`src/rtl/alu_control_unit.sv`:
```
// alu_control_unit
//   ALU-control decoder for a single-cycle MIPS datapath. Maps the main
//   control unit's ALUOp class and the R-type function field to the 4-bit
//   ALU operation code. It also keeps a registered copy of the decode and a
//   saturating count of illegal R-type function codes, for pipelined reuse
//   and for debug.
//
// Ports
//   CLK           in   system clock, rising-edge registers
//   Reset         in   asynchronous active-low reset
//   En            in   update enable for all registered outputs
//   ALUOp[1:0]    in   operation class (00 ld/st/addi, 01 branch, 10 R-type, 11 ori-class)
//   FuncCode[5:0] in   R-type function field
//   ALUControl    out  combinational ALU operation code
//   Illegal       out  combinational flag: R-type with an unsupported FuncCode
//   ALUControl_r  out  registered ALUControl
//   Illegal_r     out  registered Illegal
//   IllegalCount  out  saturating count of illegal decodes captured with En=1
module alu_control_unit #(
  parameter int CNT_W = 8
) (
  input  logic             CLK,
  input  logic             Reset,
  input  logic             En,
  input  logic [1:0]       ALUOp,
  input  logic [5:0]       FuncCode,
  output logic [3:0]       ALUControl,
  output logic             Illegal,
  output logic [3:0]       ALUControl_r,
  output logic             Illegal_r,
  output logic [CNT_W-1:0] IllegalCount
);

  localparam logic [3:0] OP_AND = 4'b0000;
  localparam logic [3:0] OP_OR  = 4'b0001;
  localparam logic [3:0] OP_ADD = 4'b0010;
  localparam logic [3:0] OP_SUB = 4'b0110;
  localparam logic [3:0] OP_SLT = 4'b0111;
  localparam logic [3:0] OP_NOR = 4'b1100;

  localparam logic [CNT_W-1:0] CNT_MAX = '1;

  logic [3:0]       w_alu_ctrl;
  logic             w_illegal;
  logic [3:0]       r_alu_ctrl;
  logic             r_illegal;
  logic [CNT_W-1:0] r_ill_cnt;

  // Defaults are assigned first so that an X on ALUOp or FuncCode lands on
  // ADD instead of propagating through a case fall-through.
  always_comb begin
    w_alu_ctrl = OP_ADD;
    w_illegal  = 1'b0;
    case (ALUOp)
      2'b00: w_alu_ctrl = OP_ADD;
      2'b01: w_alu_ctrl = OP_SUB;
      2'b11: w_alu_ctrl = OP_OR;
      2'b10: begin
        case (FuncCode)
          6'b100000: w_alu_ctrl = OP_ADD;  // add
          6'b100001: w_alu_ctrl = OP_ADD;  // addu
          6'b100010: w_alu_ctrl = OP_SUB;  // sub
          6'b100011: w_alu_ctrl = OP_SUB;  // subu
          6'b100100: w_alu_ctrl = OP_AND;
          6'b100101: w_alu_ctrl = OP_OR;
          6'b100111: w_alu_ctrl = OP_NOR;
          6'b101010: w_alu_ctrl = OP_SLT;
          default: begin
            w_alu_ctrl = OP_ADD;
            w_illegal  = 1'b1;
          end
        endcase
      end
      default: begin
        w_alu_ctrl = OP_ADD;
        w_illegal  = 1'b0;
      end
    endcase
  end

  always_ff @(posedge CLK or negedge Reset) begin
    if (!Reset) begin
      r_alu_ctrl <= OP_ADD;
      r_illegal  <= 1'b0;
      r_ill_cnt  <= '0;
    end else if (En) begin
      r_alu_ctrl <= w_alu_ctrl;
      r_illegal  <= w_illegal;
      // Saturate rather than wrap, so a long run of bad opcodes stays visible.
      if (w_illegal && (r_ill_cnt != CNT_MAX))
        r_ill_cnt <= r_ill_cnt + 1'b1;
    end
  end

  assign ALUControl   = w_alu_ctrl;
  assign Illegal      = w_illegal;
  assign ALUControl_r = r_alu_ctrl;
  assign Illegal_r    = r_illegal;
  assign IllegalCount = r_ill_cnt;

endmodule

```
`config.mk`:
```
export PLATFORM = asap7
export DESIGN_NAME = alu_control_unit
export DESIGN_NICKNAME = d
export VERILOG_FILES = /design/src/rtl/alu_control_unit.sv
export SDC_FILE = /design/constraint.sdc
export NUM_CORES = 1
export LEC_CHECK = 0
export BUFFER_PORTS_ARGS = -buffer_cell BUFx2_ASAP7_75t_R
export CAP_MARGIN = 15
export CORE_MARGIN = 1
export CORE_UTILIZATION = 50
export CORNER = BC
export DETAILED_ROUTE_END_ITERATION = 12
export GPL_TIMING_DRIVEN = 1
export PLACE_DENSITY = 0.85
export SLEW_MARGIN = 40
export SYNTH_ARGS = -nofsm -noshare
export SYNTH_HDL_FRONTEND = slang
export SYNTH_SLANG_ARGS = --single-unit
```
`constraint.sdc`:
```
# times in ps, capacitances in fF
create_clock -name CLK -period 280 [get_ports CLK]
set_input_delay 56 -clock CLK [delete_from_list [all_inputs] [get_ports CLK]]
set_output_delay 56 -clock CLK [all_outputs]
set_load 2 [all_outputs]
```
==> run_results.csv, run 1 <==
group,metric,value,unit
power_and_ir_drop,cellLeakagePower,7.908,nW
yosys,synth_cell_types,22,
routing,antenna_violating_nets_left,0,
sta,tightestPinTransition,42.14,ps
routing,drt-initial-drc-count,2,
floorplan,floorplan.core_area,22.06,um2
worst_setup_path,crit_arrival,165,ps
yosys,yosysWarningCount,1,
floorplan,chipWidth,6.856,um
sta,relSlewSlack,0.8683,
yosys,synth_adder_area_share,0,
routing,drc,0,
floorplan,effective_utilization_at_floorplan,0.5347,
sta,finalCritPeriodShare,0.7887,
power_and_ir_drop,power.combinational.fraction,0.406,
worst_setup_path,worst_ep_required_time,224,ps
final_layout,layout-drive-gt1-share,0.3284,
final_layout,layout_commonest_cell,"BUFx2",
worst_setup_path,logic_depth_of_the_worst_register_to_register_path,5,
routing,via_per_inst,5.649,
global_route,grt_pass1_wl,369,um
yosys,synth-seq-area-share,0.4178,
final_layout,most-common-layout-cells,"BUFx2 (32), INVx1 (22), DFFASRHQNx1 (13), TIEHIx1 (13), NOR2x1 (7)",
global_route,largest_net_degree_at_the_start_of_global_routing,14,
final_layout,final_nets,146,
clock_network,htree_levels,1,
min_path,holdCritPathClass,"in2async",
routing,firstDrtPassIters,2,
final_layout,diodes,0,
placed_design,dpl-instance-area,15.21,um2
yosys,postSynthAreaPerCell,0.1282,um2
power_and_ir_drop,pwr_density_cell,16500,mW/mm2
clock_network,ctsResizeCount,0,
worst_setup_path,setup.worst_path.class,"in2out",
yosys,netlist_area,11.80,um2
sta,setup_viol,0,
yosys,synth-simple-area-share,0.2670,
floorplan,die-height,6.856,um
sta,rsz0062_at_grt,"false",
yosys,synth-compound-area-share,0.1434,
power_and_ir_drop,worst_ir_drop_vdd,7.378,mV
sta,max_clock_freq,4.528,GHz
floorplan,die_area,47.00,um2
sta,finalClockSkew,1.842,ps
clock_network,cts.clk_slew.worst_paths,17,ps
routing,m4WireLength,17,um
sta,setup_tns,0,ps
global_route,grt_pass1_vias,882,
final_layout,synthToLayoutAreaGrowth,31.40,%
power_and_ir_drop,cell_internal_pwr,0.0001568,W
worst_setup_path,critPathLaunchType,"primary input",
flow_run,drv.max_cap_violation_count,0,
yosys,postSynthRegisterBits,13,
placed_design,place.detailed.hpwl,184.8,um
worst_setup_path,cp-end-kind,"output pin",
final_layout,final_cell_area,15.50,um2
final_layout,filler_cell_count,129,
sta,period_needed,220.8,ps
global_route,groute.usage.overall,0.05925,
yosys,post_synth_xor_area_fraction,0.07417,
worst_setup_path,worst-path-max-fanout,6,
yosys,synth_comb_area_leader,"simple AND/OR/NAND/NOR gates",
final_layout,multi_input_area,5.715,um2
power_and_ir_drop,share_clk_of_total_power,0.162,
placed_design,place.port_buffers,28,
power_and_ir_drop,net-switching-power,0.00009896,W
sta,final_hold_viol_count,0,
routing,m2Wirelength,81,um
routing,drt-wirelength-per-cell,1.298,um
power_and_ir_drop,swShare,0.3869,
clock_network,cts_made_buffers,3,
clock_network,cts_hold_buffers,0,
routing,final_routed_wirelength,218,um
floorplan,row_count,17,
global_route,grt_remaining_overflow,0,
yosys,postSynthCellCount,92,
final_layout,seqCellArea,4.928,um2
clock_network,clockBufferDepth,2,
sta,number_of_pins_exceeding_their_max_slew_limit_in_the_final_report,0,
routing,routed-via-count,949,
clock_network,cts_post_setup_buffers_inserted,0,
clock_network,tritoncts,"built",
clock_network,cts_sinks,13,
clock_network,root_buffer,"BUFx2",
power_and_ir_drop,seq_power_share,0.432,
floorplan,num_io_pins,29,
clock_network,clk_latency,31,ps
routing,wl_m3,106,um
placed_design,globalplace.congestion,0.4802,
outcome,outcome,"complete, no violations",
## cell usage after synthesis
cell type	instances	area, um2
AND2x2	1	0.08748
AO21x1	3	0.2624
AND5x1	1	0.1166
AND4x2	3	0.3499
NOR2x1	7	0.6124
OR3x1	1	0.08748
XNOR2x1	5	0.8748
NAND2x1	6	0.5249
OR4x1	2	0.2041
AO32x1	1	0.1166
OR5x1	1	0.1166
OA211x2	1	0.1166
AOI21x1	2	0.2333
BUFx2	2	0.1458
TIEHIx1	1	0.04374
AND3x1	5	0.4374
AND3x2	1	0.1021
DFFASRHQNx1	13	4.928
INVx1	22	0.9623
OAI21x1	3	0.3499
AND4x1	5	0.5103
OA21x2	6	0.6124
## metrics by stage
stage | std cells | total power (W) | hold WS [ps] | setup slack (ps) | util
after floorplan | 104 | 0.0001816 | 30.21 | 93.24 | -
after global placement | 164 | 0.0002144 | 41.21 | 62.20 | 0.6894
after detailed placement | 164 | 0.0002160 | 41.65 | 59.94 | 0.6894
after CTS | 168 | 0.0002564 | 26.68 | 59.93 | 0.7026
after global routing | 168 | 0.0002631 | 25.83 | 56.59 | 0.7026
final | 168 | 0.0002558 | 26.43 | 59.16 | 0.7026
## per-layer routing
metal  GRT usage  share of wire
M2        0.1230           0.37
M3        0.1159           0.49
M4       0.01801          0.078
M5       0.03415          0.060
M6             0              0
M7             0              0
## cell type report
class / count / area share
repair buffers: 28 / 0.1317
inverters: 22 / 0.06209
clock buffers: 4 / 0.01881
multi-input cells: 54 / 0.3688
tie cells: 13 / 0.03669
well taps: 34 / 0.06397
flip-flops and latches: 13 / 0.3180
## path summary, 6_finish.rpt
path,from,endpoint,slack [ps]
max,FuncCode[0],ALUControl[0],59
max in group asynchronous,Reset,ALUControl_r[1],229
max reg2reg,IllegalCount[1],IllegalCount[4],97
min,Reset,IllegalCount[1],26
min in group CLK,IllegalCount[3],IllegalCount[3],42
min reg2reg,IllegalCount[3],IllegalCount[3],42
## critical path, stage by stage
cell	delay, ps
BUFx2	16
INVx1	12
AND4x1	29
OA21x2	19
OA21x2	16
BUFx2	15
## state kept, by name, summed over array words and instances, names as in the netlist
signal and flops:
Illegal_r 1, IllegalCount 8, ALUControl_r 4
## power groups by stage
stage,clock network [W],logic [W],registers (W)
6_report,0.0000415,0.000104,0.000110
5_1_grt,0.0000445,0.000107,0.000111
4_1_cts,0.0000420,0.000104,0.000110
3_5_place_dp,0,0.000104,0.000112
3_3_place_gp,0,0.000102,0.000112
2_1_floorplan,0,0.0000715,0.000110
## kinds of logic (layout without fill, tap and decap cells)
group / count (synthesis) / after routing
AO/OA/AOI/OAI: 16 / 16
XOR/XNOR: 5 / 5
flip-flops: 13 / 13
AND/OR/NAND/NOR: 33 / 33
other: 1 / 13
buffers and inverters: 24 / 54
No activity file was read; power rests on OpenSTA's default activity.
==> run 2, diff against run 1 <==
CORE_UTILIZATION = 46   (was 50)
PLACE_DENSITY = 0.82   (was 0.85)
clock period = 200 ps   (was 280 ps; I/O delays follow)
==> run 2 against run 1 <==
Global-route usage grew 0.37 points. Flip-flop and latch count did not move. Combinational power increased by 50%. Critical path type unchanged. Die area is 6.1% higher. Count of clock-buffer cells in the layout unchanged.
==> run_results.csv, run 2 (synthesized netlist as in run 1, its figures left out) <==
group,metric,value,unit
outcome,outcome,"complete, no violations",
clock_network,cts_made_buffers,3,
global_route,grt_pass1_wl,404,um
clock_network,cts_hold_buffers,0,
floorplan,row_count,18,
final_layout,diodes,0,
clock_network,cts_sinks,13,
sta,period_needed,188.7,ps
final_layout,final_nets,147,
placed_design,dpl-instance-area,15.35,um2
worst_setup_path,worst-path-max-fanout,6,
floorplan,num_io_pins,29,
clock_network,cts_post_setup_buffers_inserted,0,
placed_design,globalplace.congestion,0.4927,
routing,via_per_inst,5.345,
sta,setup_viol,0,
global_route,grt_pass1_vias,944,
placed_design,place.port_buffers,28,
routing,antenna_violating_nets_left,0,
worst_setup_path,crit_arrival,149,ps
min_path,holdCritPathClass,"in2async",
worst_setup_path,setup.worst_path.start,"FuncCode[0]",
sta,rsz0062_at_grt,"false",
final_layout,most-common-layout-cells,"BUFx2 (32), INVx1 (22), DFFASRHQNx1 (13), TIEHIx1 (13), NOR2x1 (7)",
worst_setup_path,logic_depth_of_the_worst_register_to_register_path,5,
routing,drt-initial-drc-count,35,
final_layout,multi_input_area,5.715,um2
global_route,groute.usage.overall,0.06298,
placed_design,dp_worst_setup_slack,12.04,ps
final_layout,synthToLayoutAreaGrowth,32.64,%
routing,routed-via-count,914,
sta,finalClockSkew,2.072,ps
clock_network,root_buffer,"BUFx2",
worst_setup_path,setup.worst_path.class,"in2out",
final_layout,final_cell_area,15.64,um2
clock_network,htree_levels,1,
power_and_ir_drop,cellLeakagePower,7.972,nW
worst_setup_path,worst-r2r-setup-slack,22,ps
worst_setup_path,worst_ep_required_time,160,ps
final_layout,seqCellArea,4.928,um2
worst_setup_path,critPathMaxStageDelay,29,ps
worst_setup_path,regToRegEndpoint,"IllegalCount[1]",
global_route,largest_net_degree_at_the_start_of_global_routing,14,
clock_network,clk_latency,30,ps
clock_network,clockBufferDepth,2,
flow_run,drv.max_cap_violation_count,0,
global_route,grt_remaining_overflow,0,
sta,fin_ws,11.25,ps
worst_setup_path,crit_path_cell_trace,"BUFx2, INVx1, AND4x1, OA21x2, OA21x2, BUFx2",
sta,final_hold_viol_count,0,
clock_network,cts.clk_slew.worst_paths,16,ps
routing,final_routed_wirelength,235,um
sta,number_of_pins_exceeding_their_max_slew_limit_in_the_final_report,0,
routing,drt-wirelength-per-cell,1.374,um
clock_network,tritoncts,"built",
floorplan,die-height,7.063,um
final_layout,filler_cell_count,135,
worst_setup_path,critPathLaunchType,"primary input",
floorplan,effective_utilization_at_floorplan,0.4833,
floorplan,chipWidth,7.063,um
sta,setup_tns,0,ps
worst_setup_path,timing.rr.start,"IllegalCount[2]",
power_and_ir_drop,worst_ir_drop_vdd,11.39,mV
floorplan,floorplan.core_area,24.41,um2
final_layout,number_of_flip_flops_under_the_largest_register_name,8,
sta,finalCritPeriodShare,0.9437,
final_layout,layout_commonest_cell,"BUFx2",
floorplan,die_area,49.89,um2
sta,relSlewSlack,0.8670,
sta,max_clock_freq,5.298,GHz
routing,drc,0,
worst_setup_path,critical_path.slowest_cell,"AND4x1",
routing,firstDrtPassIters,3,
clock_network,ctsResizeCount,0,
placed_design,place.detailed.hpwl,202.4,um
worst_setup_path,cp-end-kind,"output pin",
sta,tightestPinTransition,42.56,ps
final_layout,layout-drive-gt1-share,0.3333,
power_and_ir_drop,pwr_density_cell,23230,mW/mm2
[run 2: cell count changes in the layout (fill, tap and decap cells not counted)]
cell   delta
BUFx3     +1
[run 2: metrics by stage]
step                cells  hold WS (ps)  total power (W)    util
floorplan             104         14.21        0.0002542       -
global placement      167         41.21        0.0003061  0.6290
finish                171         11.63        0.0003635  0.6410
detailed placement    167         42.04        0.0003102  0.6290
global route          171         10.61        0.0003769  0.6410
CTS                   171         11.95        0.0003654  0.6410
[run 2: cell type report]
type,count,area share
Tie cell,13,0.03635
Multi-Input combinational cell,54,0.3653
Sequential cell,13,0.3150
Inverter,22,0.06151
Clock buffer,4,0.01864
Timing Repair Buffer,29,0.1361
Tap cell,36,0.06710
[run 2: metal layers]
| layer | wire, um | GRT usage | up-vias |
|---|---|---|---|
| M5 | 12 | 0.02218 | 0 |
| M2 | 80 | 0.1169 | 479 |
| M4 | 21 | 0.02922 | 19 |
| M7 | 0 | 0 | - |
| M3 | 122 | 0.1384 | 48 |
| M1 | - | - | 368 |
| M6 | 0 | 0 | 0 |
[run 2: worst max-delay path by stage]
| stage | to | slack, ps | depth (start not counted) |
|---|---|---|---|
| finish | ALUControl[0] | 11 | 6 |
| global route | ALUControl[0] | 9 | 6 |
| CTS | ALUControl[0] | 12 | 6 |
| detailed placement | IllegalCount[5] | 12 | 6 |
| global placement | ALUControl[0] | 14 | 6 |
| floorplan | IllegalCount[1] | 26 | 5 |
[run 2: critical path, delay by kind of cell]
family	cells	cell delay (ps)
buffers and inverters	3	43
AOI/OAI and AO/OA	2	35
and+or+nand+nor	1	29
[run 2: report_power, final]
group	internal (W)	leakage, nW	switching [W]
clock network	0.0000266	0.174	0.0000301
logic	0.0000737	6.24	0.0000827
registers	0.000124	1.56	0.0000263
==> run 3, diff against run 2 <==
ABC_AREA = 1   (was default)
CORE_UTILIZATION = 49   (was 46)
PLACE_DENSITY = 0.83   (was 0.82)
==> run 3 against run 2 <==
Critical endpoint is now ALUControl[2]. Worst hold slack got worse by 0.53 ps. Largest power group unchanged. Area after synthesis rose by 38%. Sequential share of layout area fell by 8.1 points. Flip-flop and latch count did not move.
==> run_results.csv, run 3 <==
group,metric,value,unit
yosys,postSynthAreaPerCell,0.1345,um2
final_layout,layout_commonest_cell,"BUFx2",
placed_design,globalplace.congestion,0.4694,
global_route,groute.usage.overall,0.05795,
global_route,grt_pass1_wl,447,um
yosys,postSynth.asyncResetShare,1.000,
routing,drc,0,
worst_setup_path,worstPathBufferInverterCount,3,
worst_setup_path,crit_arrival,156,ps
sta,rsz0062_at_grt,"false",
routing,final_routed_wirelength,256,um
worst_setup_path,crit_path_cell_trace,"BUFx2, INVx2, NAND2x2, NOR2x1, AND3x1, AO21x1, OR2x2, BUFx2",
global_route,grt_pass1_vias,1103,
global_route,grt_remaining_overflow,0,
sta,period_needed,195.7,ps
clock_network,clockBufferDepth,2,
yosys,synth-seq-area-share,0.3029,
final_layout,final_cell_count_no_fill,214,
placed_design,place.detailed.hpwl,223.9,um
clock_network,clk_latency,31,ps
final_layout,synthToLayoutAreaGrowth,29.39,%
power_and_ir_drop,cellLeakagePower,11.17,nW
sta,final_hold_viol_count,0,
routing,via_per_inst,5.070,
final_layout,seqCellArea,4.928,um2
floorplan,floorplan.core_area,32.46,um2
floorplan,row_count,21,
sta,setup_tns,0,ps
final_layout,number_of_flip_flops_under_the_largest_register_name,8,
routing,drt-wirelength-per-cell,1.196,um
floorplan,effective_utilization_at_floorplan,0.5013,
routing,firstDrtPassIters,2,
yosys,synth.largest_area_cell,"DFFASRHQNx1",
sta,finalCritPeriodShare,0.9786,
placed_design,dp_cells,208,
yosys,synth.most_common_cell,"INVx1",
yosys,leading_cell_types_by_count_after_synthesis,"INVx1 (21), DFFASRHQNx1 (13), NAND2x1 (13)",
worst_setup_path,setup.worst_path.class,"in2out",
routing,m4WireLength,18,um
yosys,postSynthCellCount,121,
worst_setup_path,timing.rr.start,"IllegalCount[1]",
yosys,synth_cell_types,26,
final_layout,filler_cell_count,181,
placed_design,place.port_buffers,28,
clock_network,cts_hold_buffers,0,
floorplan,num_io_pins,29,
worst_setup_path,worst_ep_required_time,160,ps
power_and_ir_drop,worst_ir_drop_vdd,6.870,mV
sta,relSlewSlack,0.8341,
clock_network,tritoncts,"built",
clock_network,root_buffer,"BUFx2",
clock_network,cts.clk_slew.worst_paths,18,ps
yosys,synth_ff_type,"DFFASRHQNx1",
worst_setup_path,cp-end-kind,"output pin",
sta,setup_viol,0,
clock_network,htree_levels,1,
power_and_ir_drop,pwr_density_cell,15210,mW/mm2
final_layout,most-common-layout-cells,"BUFx2 (32), INVx1 (21), DFFASRHQNx1 (13), TIEHIx1 (13)",
final_layout,multi_input_area,9.652,um2
routing,antenna_violating_nets_left,0,
yosys,yosysWarningCount,1,
outcome,outcome,"complete, no violations",
routing,drt-initial-drc-count,24,
yosys,synth.top_cell.area_share,0.3029,
worst_setup_path,critPathLaunchType,"primary input",
min_path,holdCritPathClass,"in2async",
final_layout,layout-drive-gt1-share,0.3895,
final_layout,diodes,0,
worst_setup_path,critPathMaxStageDelay,18,ps
routing,routed-via-count,1085,
worst_setup_path,worst_path_dominant_cell_family,"simple AND/OR/NAND/NOR gates",
worst_setup_path,setup.worst_path.start,"FuncCode[4]",
clock_network,cts_made_buffers,3,
clock_network,cts_sinks,13,
yosys,netlist_area,16.27,um2
floorplan,die_area,60.25,um2
global_route,largest_net_degree_at_the_start_of_global_routing,14,
yosys,synthTopCellsByArea,"DFFASRHQNx1 (30%), NAND3x1 (8.9%), NAND3x2 (7.2%), NAND2x1 (7.0%), NOR2x1 (6.5%)",
sta,finalClockSkew,2.186,ps
flow_run,drv.max_cap_violation_count,0,
yosys,postSynthRegisterBits,13,
routing,wl_m3,131,um
worst_setup_path,critical_path.slowest_cell,"AO21x1",
sta,max_clock_freq,5.109,GHz
sta,number_of_pins_exceeding_their_max_slew_limit_in_the_final_report,0,
floorplan,die-height,7.762,um
floorplan,chipWidth,7.762,um
worst_setup_path,critical_path.most_common_cell,"BUFx2",
worst_setup_path,worst-path-max-fanout,4,
final_layout,final_nets,184,
sta,tightestPinTransition,53.08,ps
routing,m2Wirelength,87,um
run 3: cell type report:
type                            count  area share
Multi-Input combinational cell     76      0.4584
Sequential cell                    13      0.2341
Timing Repair Buffer               37      0.1371
Inverter                           29     0.07133
Tap cell                           42     0.05817
Tie cell                           13     0.02701
Clock buffer                        4     0.01385
run 3: repair_timing:
action | CTS | global route
setup buffers | 0 | 2
endpoints found under the setup margin | 0 | 2
resized for setup | 0 | 2
run 3: logic make-up (layout without fill, tap and decap cells):
logic type / after synthesis / in the layout / synth area share
AOI/OAI and AO/OA: 22 / 22 / 0.1478
xor gates and xnor gates: 4 / 4 / 0.03943
buffers and inverters: 31 / 70 / 0.1048
DFF: 13 / 13 / 0.3029
other: 1 / 13 / 0.002688
and+or+nand+nor: 50 / 50 / 0.4023
run 3: final timing paths:
kind,end,slack (ps),depth (start not counted)
max,ALUControl[2],4,8
min,IllegalCount[5],11,1
max reg2reg,IllegalCount[2],22,7
min reg2reg,IllegalCount[7],39,1
max in group asynchronous,ALUControl_r[1],163,1
min in group CLK,ALUControl_r[1],29,2
run 3: power by group:
part	switching (W)	internal (W)
sequential	0.0000131	0.0000929
clock	0.0000318	0.0000266
combinational	0.0000879	0.0000678
total	0.000133	0.000187
run 3: metrics by stage:
stage | hold slack, ps | power [W] | util | setup slack (ps) | cell area (um2)
after floorplan | 14.21 | 0.0002242 | - | 25.68 | 16.80
after detailed placement | 39.42 | 0.0002627 | 0.6303 | 2.108 | 20.46
after global placement | 39.37 | 0.0002606 | 0.6303 | 4.625 | 20.46
after CTS | 10.63 | 0.0003205 | 0.6393 | 2.108 | 20.75
final | 11.11 | 0.0003202 | 0.6487 | 4.285 | 21.05
after global routing | 10.00 | 0.0003320 | 0.6487 | 0.4892 | 21.05
run 3: routing by layer:
metal / track usage / up-vias / share of wire
M1: - / 456 / -
M2: 0.1082 / 566 / 0.34
M3: 0.1266 / 42 / 0.51
M4: 0.02031 / 21 / 0.070
M5: 0.02762 / 0 / 0.070
M6: 0 / 0 / 0
M7: 0 / - / 0
